**config.mk**
```make
export PLATFORM = asap7
export DESIGN_NAME = mips_multicycle_ctrl_flat
export DESIGN_NICKNAME = d
export VERILOG_FILES = /design/src/rtl/mips_pkg.sv /design/src/rtl/mips_multicycle_ctrl_if.sv /design/src/rtl/mips_aludec.sv /design/src/rtl/mips_multicycle_ctrl.sv /design/src/flat_wrapper.sv
export SDC_FILE = /design/constraint.sdc
export NUM_CORES = 1
export LEC_CHECK = 0
export BUFFER_PORTS_ARGS = -buffer_cell BUFx4_ASAP7_75t_R
export CORE_MARGIN = 0.75
export CORE_UTILIZATION = 34
export CORNER = BC
export CTS_CLUSTER_DIAMETER = 30
export DETAILED_ROUTE_END_ITERATION = 8
export PLACE_DENSITY = 0.64
export SETUP_SLACK_MARGIN = 40.0
export SLEW_MARGIN = 20
export SYNTH_ARGS = -nofsm -noshare
export SYNTH_HDL_FRONTEND = slang
export SYNTH_SLANG_ARGS = --single-unit
```
**constraint.sdc**
```tcl
# times in ps, capacitances in fF
create_clock -name clk -period 230 [get_ports clk]
set_clock_uncertainty 5 [all_clocks]
set_input_delay 11.5 -clock clk [delete_from_list [all_inputs] [get_ports clk]]
set_output_delay 11.5 -clock clk [all_outputs]
set_load 1 [all_outputs]
```
**src/rtl/mips_pkg.sv**
```systemverilog
// Shared encodings for the multicycle MIPS controller: opcodes, functs,
// FSM state codes, ALU control codes and the FSM-to-ALU-decoder aluop type.
package mips_pkg;

  localparam logic [5:0] OP_RTYPE = 6'b000000;
  localparam logic [5:0] OP_LW    = 6'b100011;
  localparam logic [5:0] OP_SW    = 6'b101011;
  localparam logic [5:0] OP_BEQ   = 6'b000100;
  localparam logic [5:0] OP_ADDI  = 6'b001000;
  localparam logic [5:0] OP_J     = 6'b000010;

  localparam logic [5:0] FN_ADD = 6'b100000;
  localparam logic [5:0] FN_SUB = 6'b100010;
  localparam logic [5:0] FN_AND = 6'b100100;
  localparam logic [5:0] FN_OR  = 6'b100101;
  localparam logic [5:0] FN_SLT = 6'b101010;

  localparam logic [2:0] ALU_AND = 3'b000;
  localparam logic [2:0] ALU_OR  = 3'b001;
  localparam logic [2:0] ALU_ADD = 3'b010;
  localparam logic [2:0] ALU_SUB = 3'b110;
  localparam logic [2:0] ALU_SLT = 3'b111;

  typedef enum logic [1:0] {
    ALUOP_ADD   = 2'b00,
    ALUOP_SUB   = 2'b01,
    ALUOP_FUNCT = 2'b10,
    ALUOP_RSVD  = 2'b11
  } aluop_t;

  typedef enum logic [3:0] {
    S_FETCH   = 4'd0,
    S_DECODE  = 4'd1,
    S_MEMADR  = 4'd2,
    S_MEMRD   = 4'd3,
    S_MEMWB   = 4'd4,
    S_MEMWR   = 4'd5,
    S_RTYPEEX = 4'd6,
    S_RTYPEWB = 4'd7,
    S_BEQEX   = 4'd8,
    S_ADDIEX  = 4'd9,
    S_ADDIWB  = 4'd10,
    S_JEX     = 4'd11
  } state_t;

endpackage

```
**src/rtl/mips_multicycle_ctrl_if.sv**
```systemverilog
// Controller <-> datapath bundle: instruction fields and flag in, selects and enables out.
interface mips_multicycle_ctrl_if;
  logic [5:0] op;
  logic [5:0] funct;
  logic       zero;
  logic       pcen;
  logic       iord;
  logic       memwrite;
  logic       irwrite;
  logic       regdst;
  logic       memtoreg;
  logic       regwrite;
  logic       alusrca;
  logic [1:0] alusrcb;
  logic [1:0] pcsrc;
  logic [2:0] alucontrol;
  logic       illegal;
  logic [3:0] state;

  modport master (
    input  op, funct, zero,
    output pcen, iord, memwrite, irwrite, regdst, memtoreg, regwrite,
           alusrca, alusrcb, pcsrc, alucontrol, illegal, state
  );

  modport slave (
    output op, funct, zero,
    input  pcen, iord, memwrite, irwrite, regdst, memtoreg, regwrite,
           alusrca, alusrcb, pcsrc, alucontrol, illegal, state
  );
endinterface

```
**src/rtl/mips_aludec.sv**
```systemverilog
// ALU control decoder: aluop from the FSM plus funct from IR -> ALU operation.
module mips_aludec
  import mips_pkg::*;
(
  input  aluop_t     aluop_i,
  input  logic [5:0] funct_i,
  output logic [2:0] alucontrol_o,
  output logic       bad_funct_o
);

  always_comb begin
    alucontrol_o = ALU_ADD;
    bad_funct_o  = 1'b0;
    case (aluop_i)
      ALUOP_SUB:   alucontrol_o = ALU_SUB;
      ALUOP_FUNCT: begin
        case (funct_i)
          FN_ADD:  alucontrol_o = ALU_ADD;
          FN_SUB:  alucontrol_o = ALU_SUB;
          FN_AND:  alucontrol_o = ALU_AND;
          FN_OR:   alucontrol_o = ALU_OR;
          FN_SLT:  alucontrol_o = ALU_SLT;
          default: bad_funct_o  = 1'b1;
        endcase
      end
      default:     alucontrol_o = ALU_ADD;
    endcase
  end

endmodule

```
**src/rtl/mips_multicycle_ctrl.sv**
```systemverilog
// Main control FSM of the multicycle MIPS core: Moore state outputs plus the
// zero-qualified PC enable and the ALU decoder.
module mips_multicycle_ctrl
  import mips_pkg::*;
(
  input logic             clk,
  input logic             reset,
  mips_multicycle_ctrl_if.master bus
);

  state_t     state_q, state_d;
  aluop_t     aluop;
  logic       pcwrite, branch, irwrite, memwrite, regwrite;
  logic       bad_op, bad_funct;

  always_ff @(posedge clk or posedge reset) begin
    if (reset) state_q <= S_FETCH;
    else       state_q <= state_d;
  end

  always_comb begin
    state_d      = S_FETCH;
    aluop        = ALUOP_ADD;
    pcwrite      = 1'b0;
    branch       = 1'b0;
    irwrite      = 1'b0;
    memwrite     = 1'b0;
    regwrite     = 1'b0;
    bad_op       = 1'b0;
    bus.iord     = 1'b0;
    bus.regdst   = 1'b0;
    bus.memtoreg = 1'b0;
    bus.alusrca  = 1'b0;
    bus.alusrcb  = 2'b00;
    bus.pcsrc    = 2'b00;
    case (state_q)
      S_FETCH: begin
        bus.alusrcb = 2'b01;
        irwrite     = 1'b1;
        pcwrite     = 1'b1;
        state_d     = S_DECODE;
      end
      S_DECODE: begin
        // branch target is precomputed here so BEQEX only needs the compare
        bus.alusrcb = 2'b11;
        case (bus.op)
          OP_LW, OP_SW: state_d = S_MEMADR;
          OP_RTYPE:     state_d = S_RTYPEEX;
          OP_BEQ:       state_d = S_BEQEX;
          OP_ADDI:      state_d = S_ADDIEX;
          OP_J:         state_d = S_JEX;
          default: begin
            state_d = S_FETCH;
            bad_op  = 1'b1;
          end
        endcase
      end
      S_MEMADR: begin
        bus.alusrca = 1'b1;
        bus.alusrcb = 2'b10;
        state_d     = (bus.op == OP_LW) ? S_MEMRD : S_MEMWR;
      end
      S_MEMRD: begin
        bus.iord = 1'b1;
        state_d  = S_MEMWB;
      end
      S_MEMWB: begin
        bus.memtoreg = 1'b1;
        regwrite     = 1'b1;
      end
      S_MEMWR: begin
        bus.iord = 1'b1;
        memwrite = 1'b1;
      end
      S_RTYPEEX: begin
        bus.alusrca = 1'b1;
        aluop       = ALUOP_FUNCT;
        state_d     = S_RTYPEWB;
      end
      S_RTYPEWB: begin
        bus.regdst = 1'b1;
        regwrite   = 1'b1;
      end
      S_BEQEX: begin
        bus.alusrca = 1'b1;
        aluop       = ALUOP_SUB;
        bus.pcsrc   = 2'b01;
        branch      = 1'b1;
      end
      S_ADDIEX: begin
        bus.alusrca = 1'b1;
        bus.alusrcb = 2'b10;
        state_d     = S_ADDIWB;
      end
      S_ADDIWB: regwrite = 1'b1;
      S_JEX: begin
        bus.pcsrc = 2'b10;
        pcwrite   = 1'b1;
      end
      default: state_d = S_FETCH;
    endcase
  end

  mips_aludec u_aludec (
    .aluop_i      (aluop),
    .funct_i      (bus.funct),
    .alucontrol_o (bus.alucontrol),
    .bad_funct_o  (bad_funct)
  );

  // Reset holds state at FETCH, whose strobes must not fire until release.
  assign bus.pcen     = ~reset & (pcwrite | (branch & bus.zero));
  assign bus.irwrite  = ~reset & irwrite;
  assign bus.memwrite = ~reset & memwrite;
  assign bus.regwrite = ~reset & regwrite;
  assign bus.illegal  = ~reset & (bad_op | ((state_q == S_RTYPEEX) & bad_funct));
  assign bus.state    = state_q;

endmodule

```
**src/flat_wrapper.sv**
```systemverilog
// flat-port wrapper written by rule: the top's interface ports become plain ports
module mips_multicycle_ctrl_flat import mips_pkg::*;
  (clk, reset, bus_op, bus_funct, bus_zero, bus_pcen, bus_iord, bus_memwrite, bus_irwrite, bus_regdst, bus_memtoreg, bus_regwrite, bus_alusrca, bus_alusrcb, bus_pcsrc, bus_alucontrol, bus_illegal, bus_state);
  mips_multicycle_ctrl_if bus_i ();
  input logic clk;
  input logic reset;
  input wire logic [$bits(bus_i.op)-1:0] bus_op;
  input wire logic [$bits(bus_i.funct)-1:0] bus_funct;
  input wire logic [$bits(bus_i.zero)-1:0] bus_zero;
  output wire logic [$bits(bus_i.pcen)-1:0] bus_pcen;
  output wire logic [$bits(bus_i.iord)-1:0] bus_iord;
  output wire logic [$bits(bus_i.memwrite)-1:0] bus_memwrite;
  output wire logic [$bits(bus_i.irwrite)-1:0] bus_irwrite;
  output wire logic [$bits(bus_i.regdst)-1:0] bus_regdst;
  output wire logic [$bits(bus_i.memtoreg)-1:0] bus_memtoreg;
  output wire logic [$bits(bus_i.regwrite)-1:0] bus_regwrite;
  output wire logic [$bits(bus_i.alusrca)-1:0] bus_alusrca;
  output wire logic [$bits(bus_i.alusrcb)-1:0] bus_alusrcb;
  output wire logic [$bits(bus_i.pcsrc)-1:0] bus_pcsrc;
  output wire logic [$bits(bus_i.alucontrol)-1:0] bus_alucontrol;
  output wire logic [$bits(bus_i.illegal)-1:0] bus_illegal;
  output wire logic [$bits(bus_i.state)-1:0] bus_state;
  assign bus_i.op = bus_op;
  assign bus_i.funct = bus_funct;
  assign bus_i.zero = bus_zero;
  assign bus_pcen = bus_i.pcen;
  assign bus_iord = bus_i.iord;
  assign bus_memwrite = bus_i.memwrite;
  assign bus_irwrite = bus_i.irwrite;
  assign bus_regdst = bus_i.regdst;
  assign bus_memtoreg = bus_i.memtoreg;
  assign bus_regwrite = bus_i.regwrite;
  assign bus_alusrca = bus_i.alusrca;
  assign bus_alusrcb = bus_i.alusrcb;
  assign bus_pcsrc = bus_i.pcsrc;
  assign bus_alucontrol = bus_i.alucontrol;
  assign bus_illegal = bus_i.illegal;
  assign bus_state = bus_i.state;
  mips_multicycle_ctrl u_core (.clk(clk), .reset(reset), .bus(bus_i));
endmodule
```
**asap7_excerpts/config.mk**
```make
# Excerpt of asap7/config.mk
# The design's config.mk overrides what is set with ?=.
export DONT_USE_CELLS          = *x1p*_ASAP7* *xp*_ASAP7*
export DONT_USE_CELLS          += SDF* ICG*
export MIN_ROUTING_LAYER       ?= M2
export MIN_CLK_ROUTING_LAYER   ?= M4
export MAX_ROUTING_LAYER       ?= M7
```
**asap7_excerpts/tech.lef**
```lef
# Excerpt of asap7/lef/asap7_tech_1x_201209.lef
LAYER M2
  TYPE ROUTING ;
  DIRECTION HORIZONTAL ;
  WIDTH 0.018 ;
  PITCH 0.045 0.036 ;
END M2
LAYER M3
  TYPE ROUTING ;
  DIRECTION VERTICAL ;
  PITCH 0.036 ;
  WIDTH 0.018 ;
END M3
LAYER M4
  TYPE ROUTING ;
  DIRECTION HORIZONTAL ;
  PITCH 0.048 ;
  WIDTH 0.024 ;
END M4
LAYER M5
  TYPE ROUTING ;
  DIRECTION VERTICAL ;
  PITCH 0.048 ;
  WIDTH 0.024 ;
END M5
LAYER M6
  TYPE ROUTING ;
  DIRECTION HORIZONTAL ;
  PITCH 0.064 ;
  WIDTH 0.032 ;
END M6
LAYER M7
  TYPE ROUTING ;
  DIRECTION VERTICAL ;
  PITCH 0.064 ;
  WIDTH 0.032 ;
  TYPE ROUTING ;
  DIRECTION VERTICAL ;
END M7
# Excerpt of asap7/lef/asap7sc7p5t_28_R_1x_220121a.lef
SITE asap7sc7p5t
  CLASS CORE ;
  SIZE 0.054 BY 0.270 ;
END asap7sc7p5t
```
**asap7_excerpts/setRC.tcl**
```tcl
# Excerpt of asap7/setRC.tcl
# Resistance in kohm and capacitance in fF, per um of wire. Final timing uses extracted values instead.
set_layer_rc -layer M2 -resistance 4.62311E-02 -capacitance 1.84542E-01
set_layer_rc -layer M3 -resistance 3.63251E-02 -capacitance 1.53955E-01
set_layer_rc -layer M4 -resistance 2.03083E-02 -capacitance 1.89434E-01
set_layer_rc -layer M5 -resistance 1.93005E-02 -capacitance 1.71593E-01
set_layer_rc -layer M6 -resistance 1.18619E-02 -capacitance 1.76146E-01
set_layer_rc -layer M7 -resistance 1.25311E-02 -capacitance 1.47030E-01
set_wire_rc -signal -resistance 3.23151E-02 -capacitance 1.73323E-01
set_wire_rc -clock -resistance 5.13971E-02 -capacitance 1.44549E-01
```
**asap7_excerpts/cells.lib**
```liberty
/* Parts of the Liberty data used for synthesis and timing (excerpt, values as in the source).
   Cells: for some kinds of gate, the type with the most total area after synthesis. Some cells of
   the worst setup path after synthesis are included. Delay tables are given for some arcs of that
   path. All files have the units and conditions of the first. Other cells, attributes and tables
   are omitted. */
/* asap7/lib/NLDM/asap7sc7p5t_INVBUF_RVT_FF_nldm_220122.lib.gz */
library (asap7sc7p5t_INVBUF_RVT_FF_nldm_211120) {
  delay_model : table_lookup;
  capacitive_load_unit (1,ff);
  leakage_power_unit : "1pW";
  time_unit : "1ps";
  voltage_unit : "1V";
  nom_temperature : 0;
  nom_voltage : 0.77;
  operating_conditions (PVT_0P77V_0C) {
    process : 1;
    temperature : 0;
    voltage : 0.77;
  }
  cell (INVx1_ASAP7_75t_R) {
    area : 0.04374;
    leakage_power () {
      value : 32.6162;
    }
    pin (Y) {
      direction : output;
      function : "!A";
    }
    pin (A) {
      direction : input;
      capacitance : 0.683716;
    }
  }
}
/* asap7/lib/NLDM/asap7sc7p5t_OA_RVT_FF_nldm_211120.lib.gz */
library (asap7sc7p5t_OA_RVT_FF_nldm_211120) {
  cell (OA211x2_ASAP7_75t_R) {
    area : 0.11664;
    leakage_power () {
      value : 109.87;
    }
    pin (Y) {
      direction : output;
      function : "(A1 * B * C) + (A2 * B * C)";
    }
    pin (A1) {
      direction : input;
      capacitance : 0.541166;
    }
    pin (A2) {
      direction : input;
      capacitance : 0.570419;
    }
    pin (B) {
      direction : input;
      capacitance : 0.437017;
    }
    pin (C) {
      direction : input;
      capacitance : 0.447261;
    }
  }
}
/* asap7/lib/NLDM/asap7sc7p5t_SIMPLE_RVT_FF_nldm_211120.lib.gz */
library (asap7sc7p5t_SIMPLE_RVT_FF_nldm_250407) {
  lu_table_template (delay_template_7x7) {
    variable_1 : input_net_transition;
    variable_2 : total_output_net_capacitance;
  }
  cell (NAND2x2_ASAP7_75t_R) {
    area : 0.1458;
    pin (Y) {
      direction : output;
      function : "(!A) + (!B)";
      timing () {
        related_pin : "A";
        timing_sense : negative_unate;
        timing_type : combinational;
        cell_fall (delay_template_7x7) {
          index_1 ("5, 10, 20, 40, 80, 160, 320");
          index_2 ("1.44, 2.88, 5.76, 11.52, 23.04, 46.08, 92.16");
          values ( \
            "5.64315, 7.15703, 10.1113, 15.9659, 27.6464, 50.9501, 97.5674", \
            "6.47203, 8.15721, 11.1602, 17.0432, 28.7303, 52.0622, 98.6618", \
            "7.55502, 9.50071, 12.9205, 19.0294, 30.757, 54.0853, 100.771", \
            "8.84472, 11.3247, 15.4334, 22.4071, 34.7201, 58.1157, 104.785", \
            "9.82737, 13.1816, 18.6241, 27.1977, 41.3642, 66.0782, 112.858", \
            "9.48937, 14.1898, 21.6248, 33.0977, 50.7967, 79.3096, 128.75", \
            "6.15772, 12.6646, 22.8923, 38.6075, 62.0056, 97.6461, 154.945" \
          );
        }
      }
    }
    pin (A) {
      direction : input;
      capacitance : 2.09909;
    }
    pin (B) {
      direction : input;
      capacitance : 2.22176;
    }
  }
  cell (OR3x1_ASAP7_75t_R) {
    area : 0.08748;
    cell_leakage_power : 72.8067;
    leakage_power () {
      value : 72.8067;
    }
    pin (Y) {
      direction : output;
      function : "(A) + (B) + (C)";
    }
    pin (A) {
      direction : input;
      capacitance : 0.653695;
    }
    pin (B) {
      direction : input;
      capacitance : 0.613187;
    }
    pin (C) {
      direction : input;
      capacitance : 0.646268;
    }
  }
  cell (OR4x2_ASAP7_75t_R) {
    area : 0.11664;
    pin (Y) {
      direction : output;
      function : "(A) + (B) + (C) + (D)";
      timing () {
        related_pin : "D";
        timing_sense : positive_unate;
        timing_type : combinational;
        cell_fall (delay_template_7x7) {
          index_1 ("5, 10, 20, 40, 80, 160, 320");
          index_2 ("1.44, 2.88, 5.76, 11.52, 23.04, 46.08, 92.16");
          values ( \
            "31.6042, 34.883, 40.1276, 48.715, 63.5289, 91.0191, 144.699", \
            "32.4115, 35.6892, 40.9294, 49.5161, 64.3388, 91.8198, 145.517", \
            "33.878, 37.1541, 42.398, 50.9912, 65.8296, 93.2851, 147.001", \
            "36.5125, 39.7872, 45.0362, 53.6431, 68.4778, 95.9595, 149.639", \
            "40.348, 43.728, 49.1391, 57.9138, 72.9152, 100.441, 154.157", \
            "46.912, 50.4229, 55.989, 64.9699, 80.2001, 108.002, 161.838", \
            "59.0881, 62.8772, 68.7907, 78.2543, 93.878, 121.819, 175.719" \
          );
        }
      }
    }
    pin (A) {
      direction : input;
      capacitance : 0.656953;
    }
    pin (B) {
      direction : input;
      capacitance : 0.61397;
    }
    pin (C) {
      direction : input;
      capacitance : 0.611683;
    }
    pin (D) {
      direction : input;
      capacitance : 0.629715;
    }
  }
}
/* asap7/lib/NLDM/asap7sc7p5t_SEQ_RVT_FF_nldm_220123.lib */
library (asap7sc7p5t_SEQ_RVT_FF_nldm_220123) {
  cell (DFFASRHQNx1_ASAP7_75t_R) {
    area : 0.37908;
    leakage_power () {
      value : 190.671;
    }
    pin (QN) {
      direction : output;
      function : "IQN";
    }
    pin (CLK) {
      direction : input;
      capacitance : 0.503152;
    }
    pin (D) {
      direction : input;
      capacitance : 0.623429;
    }
    pin (RESETN) {
      direction : input;
      capacitance : 0.802909;
    }
    pin (SETN) {
      direction : input;
      capacitance : 1.16446;
    }
    ff (IQN,IQNN) {
      clear : "!SETN";
      clocked_on : "CLK";
      next_state : "!D";
      preset : "!RESETN";
    }
  }
}
```
# Word level (Yosys, flattened, before mapping)
# Cells that the tools add are included.
# word_totals
word_cells	65
register_bits	4
out_inout_bits	20
# op_classes
n_bitwise	10
n_eq_ne	23
n_reduce_logical	10
mux	21
# ops
op	n
$eq 6x6->1 const B	7
$pmux 4 s6	1
$pmux 4 s5	1
$eq 4x3->1 const B	4
$eq 4x4->1 const B	4
$mux 1	13
$pmux 3 s4	1
$eq 4x2->1 const B	2
$pmux 2 s2	2
$reduce_or 2->1	4
$and 1x1->1	7
$eq 6x2->1 const B	1
$eq 6x3->1 const B	1
$eq 6x4->1 const B	1
$logic_not 6->1	1
$pmux 2 s3	1
$pmux 3 s2	1
$reduce_or 6->1	1
$reduce_or 5->1	1
$eq 4x1->1 const B	1
$logic_not 4->1	1
$reduce_or 4->1	1
$mux 3	1
$reduce_or 3->1	1
other kinds (4)	5

# Depth between registers and ports, before layout
# logic_depth
depth_word	7
ltp_mapped	5

# Modules after synthesis
# From an unflattened synthesis, not the netlist that was laid out.
# unflattened
cells_unflattened	83
hier_area_um2	8.806
# modules_own_cells
mod	cells_each	seq_area_each_um2	n_inst	area_per_inst_um2
mips_multicycle_ctrl	64	1.516	1	7.203
mips_aludec	19	0.000	1	1.604

# Least setup slack after synthesis
# OpenSTA, ideal clock, no wires.
# synth_timing
path_kind	register -> output
start	register u_core.state_q[3], in the netlist u_core.bus.state[3]
end	output bus_alucontrol[0]
arrival_ps	148.8
setup_slack_ps	64.7
stages_incl_launch_ff	6
path_buffers	1
path_cell_list	DFFASRHQNx1 BUFx6f NAND2x2 OR5x1 OR4x2 OAI21x1
# synth_between
elab_chain_len	4
word_cells_on_any_way	6
# synth_lines
item	line_no	rtl
from (decl)	mips_multicycle_ctrl.sv:11	state_t state_q, state_d;
from (signal assigned)	mips_multicycle_ctrl.sv:18	else state_q <= state_d;
$eq 4x4->1 or $eq 4x3->1 (tied branches)	mips_multicycle_ctrl.sv:36	case (state_q)
$pmux 2 s2 *	mips_multicycle_ctrl.sv:36	
$eq 2x2->1 or $eq 2x1->1 (tied branches)	mips_aludec.sv:14	case (aluop_i)
$pmux 3 s2 *	mips_aludec.sv:14	
to (decl)	flat_wrapper.sv:20	output wire logic [$bits(bus_i.alucontrol)-1:0] bus_alucontrol;
# Every way passes the cells marked *; elsewhere a longest branch is shown, timed or not.

# Final worst setup path
# layout_timing
start	register u_core.state_q[0], in the netlist u_core.bus.state[0]
end	output bus_alucontrol[0]
# Same word-level chain as after synthesis.

# Cells and area after synthesis, for the excerpt's cell types
# synth_cells_by_type
cell	n	area_um2
DFFASRHQNx1	4	1.516
INVx1	14	0.612
OR3x1	7	0.612
OA211x2	4	0.467
NAND2x2	1	0.146
OR4x2	1	0.117
types not in the excerpt (22)	56	5.628
total	87	9.098

# Slew, load and delay along the worst setup path after synthesis
# OpenSTA, ideal clock, no wires.
# synth_launch
path_kind	register -> output
launch_clock_arrival_ps	0.0
# synth_path_arcs
cell	pins	edge_in_out	in_slew_ps	fanout	load_cap_fF	arc_delay_ps	out_arrival_ps
DFFASRHQNx1	CLK->QN	rise->rise	0.0	1	1.33	38.4	38.4
BUFx6f	A->Y	rise->rise	17.7	8	6.01	16.5	55.0
NAND2x2	A->Y	rise->fall	9.6	4	3.41	8.6	63.6
OR5x1	E->Y	fall->fall	16.0	3	2.33	39.6	103.2
OR4x2	D->Y	fall->fall	19.8	2	2.08	35.3	138.5
OAI21x1	A2->Y	fall->rise	13.7	1	1.00	10.3	148.8
# synth_capture
arrival_ps	148.8
t_required_ps	213.5
setup_slack_ps	64.7

==> run_results.csv <==
group,metric,value,unit
status,status,"complete, no violations",
drt,drtAntennaViolNets,0,
synth,ys.flop_type,"DFFASRHQNx1",
clock_tree,cts_tree,"built",
critical_path,cp.required,214,ps
synth,synthArstFlopShare,100.0,%
layout,multi_input_area,6.576,um^2
floorplan,die_width,6.672,um
worst_hold_path,min_from,"bus_op[2]",
power_and_ir_drop,power_density,20670,nW/um^2
layout,syn2layout_area_growth,76.12,%
clock_tree,clockBufferDepth,2,
run,maxCapViolCount,0,
clock_tree,cts-htree-levels,1,
clock_tree,clock_latency,25,ps
sta,min_period,197.0,ps
floorplan,pin_count,35,
sta,worst_slack,33.05,ps
placement,dp_hpwl,189.7,um
placement,dp_cells,157,
clock_tree,cts.reportedPaths.clkPinSlew,7,ps
placement,gp_congestion,0.4981,
critical_path,startpoint_type,"register",
floorplan,start_util,36.49,%
critical_path,worstReg2RegStart,"u_core.bus.state[0]",
synth,yosysWarnings,1,
sta,setup_viol,0,
synth,yosys.cell_count.top_type,"INVx1",
floorplan,fp.dieArea,44.52,um^2
critical_path,r2r_cells,6,
synth,yosysUniqueCellTypes,28,
synth,synthTopCellsByArea,"DFFASRHQNx1 (17%), INVx1 (6.7%), OR3x1 (6.7%), OA211x2 (5.1%), AND3x1 (4.8%)",
critical_path,cp_num_buf_inv,1,
floorplan,core,24.93,um^2
sta,rsz0062_at_grt,"true",
drt,route.detailed.drc,0,
critical_path,path_cells,"NAND2x2 > OR5x1 > OR4x2 > OAI21x1 > BUFx4f",
critical_path,r2r_end,"u_core.bus.state[3]",
drt,drt_first_pass_iters,3,
sta,finalSetupTns,0,ps
sta,fmax,5.077,GHz
global_route,grt_max_degree,16,
critical_path,critical_path_depth,5,
layout,n_antenna_cell,0,
worst_hold_path,holdPathStages,3,
drt,routedWlPerCell,1.418,um
synth,netlist_top_cells_count,"INVx1 (14), OR3x1 (7), BUFx2 (6), AND3x1 (5)",
critical_path,cpPeakStageDelay,50,ps
sta,maxSlewViolCount,0,
critical_path,crit_family,"simple AND/OR/NAND/NOR gates",
layout,nNetsFinal,158,
power_and_ir_drop,p_leak,11.87,nW
layout,n_fill_cell,144,
critical_path,endpoint_kind,"output port",
clock_tree,numCtsBuffers,3,
synth,synth-seq-cells,4,
placement,portBuffers,34,
layout,drive_gt1_share,55.32,%
sta,period_share,85.63,%
synth,syn_area,9.098,um^2
worst_hold_path,holdPathEnd,"u_core.bus.state[2]",
floorplan,die_h,6.672,um
layout,fin_cells,177,
drt,finalWirelength,251,um
power_and_ir_drop,ir_drop,10.31,mV
drt,drt_iter0_drc,20,
layout,largest_reg_flops,4,
sta,hold_ws,7.999,ps
critical_path,slowest_stage,"DFFASRHQNx1",
synth,synth_top_area_share,16.67,%
critical_path,crit_fanout,3,
sta,worst_pin_slew,56.27,ps
worst_hold_path,hold_class,"in -> reg",
global_route,grt_first_pass_wirelength,430,um
synth,yosysTopAreaCell,"DFFASRHQNx1",
sta,final-hold-violation-count,0,
global_route,grt_pass1_vias,1022,
drt,viasPerCell,5.701,
floorplan,rows,18,
critical_path,cp.arrival,180,ps
clock_tree,cts.sinks,4,
sta,relSlewSlack,82.42,%
drt,vias,1009,
placement,dpl_worst_slack,38.19,ps
global_route,gr-total-overflow,0,
layout,seqCellArea,1.516,um^2
synth,synthCells,87,
critical_path,critPathKind,"reg -> out",
global_route,track_usage,7.598,%
critical_path,r2r_slack,61,ps
synth,ys_seq_area_share,16.67,%
layout,final_util,64.27,%
clock_tree,root_buffer,"BUFx2",
synth,postSynthAreaPerCell,0.1046,um^2
==> worst min-delay path: cells and delay by family <==
family	cells	cell delay, ps
AO/OA/AOI/OAI	2	20
buffers and inverters	1	17
==> where the power goes <==
part	internal, mW	switching [mW]	total [mW]
Clock	0.0172	0.0107	0.0278
Combinational	0.167	0.100	0.267
Sequential	0.0285	0.00774	0.0363
Total	0.213	0.119	0.331
==> routing by layer <==
layer / wire length [um] / vias up / track usage (%)
M3: 130 / 55 / 16.44
M4: 20 / 16 / 2.348
M5: 12 / 0 / 2.535
M7: 0 / - / 0
M2: 88 / 524 / 15.54
M6: 0 / 0 / 0
M1: - / 414 / -
==> through the flow <==
step / area (um^2) / total power [mW]
global route: 16.02 / 0.3439
detailed placement: 13.52 / 0.2195
floorplan: 9.229 / 0.1539
finish: 16.02 / 0.3312
CTS: 15.37 / 0.3025
global placement: 13.52 / 0.2184
==> cells in the final DEF (no fill, tap or decap), types with 2 or more instances in the layout <==
cell type	Yosys	layout
AO32x1	2	2
INVx2	1	2
BUFx3	0	14
AO21x1	4	4
BUFx4	0	27
BUFx4f	0	5
OA211x2	4	4
AND5x1	3	2
AND4x1	3	3
AND2x2	4	2
OA21x2	2	2
BUFx2	6	4
AND2x4	0	2
OR3x1	7	7
OAI21x1	3	3
NOR2x1	4	4
TIEHIx1	1	4
OR4x1	3	3
OR5x1	3	3
NAND2x1	3	3
AND3x1	5	5
BUFx6f	1	8
DFFASRHQNx1	4	4
INVx1	14	13
OR2x2	2	2
XOR2x2	2	2
==> worst max-delay path by stage <==
stage / to / from / slack (ps)
2_1_floorplan: bus_alucontrol[0] / u_core.bus.state[3] / 65
3_3_place_gp: bus_alucontrol[0] / u_core.bus.state[0] / 41
3_5_place_dp: bus_alucontrol[0] / u_core.bus.state[0] / 38
4_1_cts: bus_alucontrol[0] / u_core.bus.state[0] / 31
5_1_grt: bus_alucontrol[0] / u_core.bus.state[0] / 27
6_report: bus_alucontrol[0] / u_core.bus.state[0] / 33
==> area by class of cell <==
cell class | instances | share of cell area (%)
tap | 36 | 6.551
timing repair buffer | 55 | 36.21
tie | 4 | 1.092
multi-input combinational | 60 | 41.04
inverter | 15 | 4.277
sequential | 4 | 9.463
clock buffer | 3 | 1.365
==> kinds of logic (layout without fill, tap and decap cells) <==
kind of cell,after synthesis,count (layout),synth area share [%]
compound gates,17,17,20.67
xor+xnor,3,3,5.288
buf+inv,22,73,13.78
flops,4,4,16.67
other cells,1,4,0.4808
simple gates,40,40,43.11
==> what timing repair did <==
item                                   4_1_cts  5_1_grt
endpoints found under the hold margin        4        0
setup endpoints to repair                    8       11
resized for setup                           13       10
setup buffers                               13        3
hold buffers                                 1        0
pin swaps                                    8        8
No activity file was read; power rests on OpenSTA's default activity.
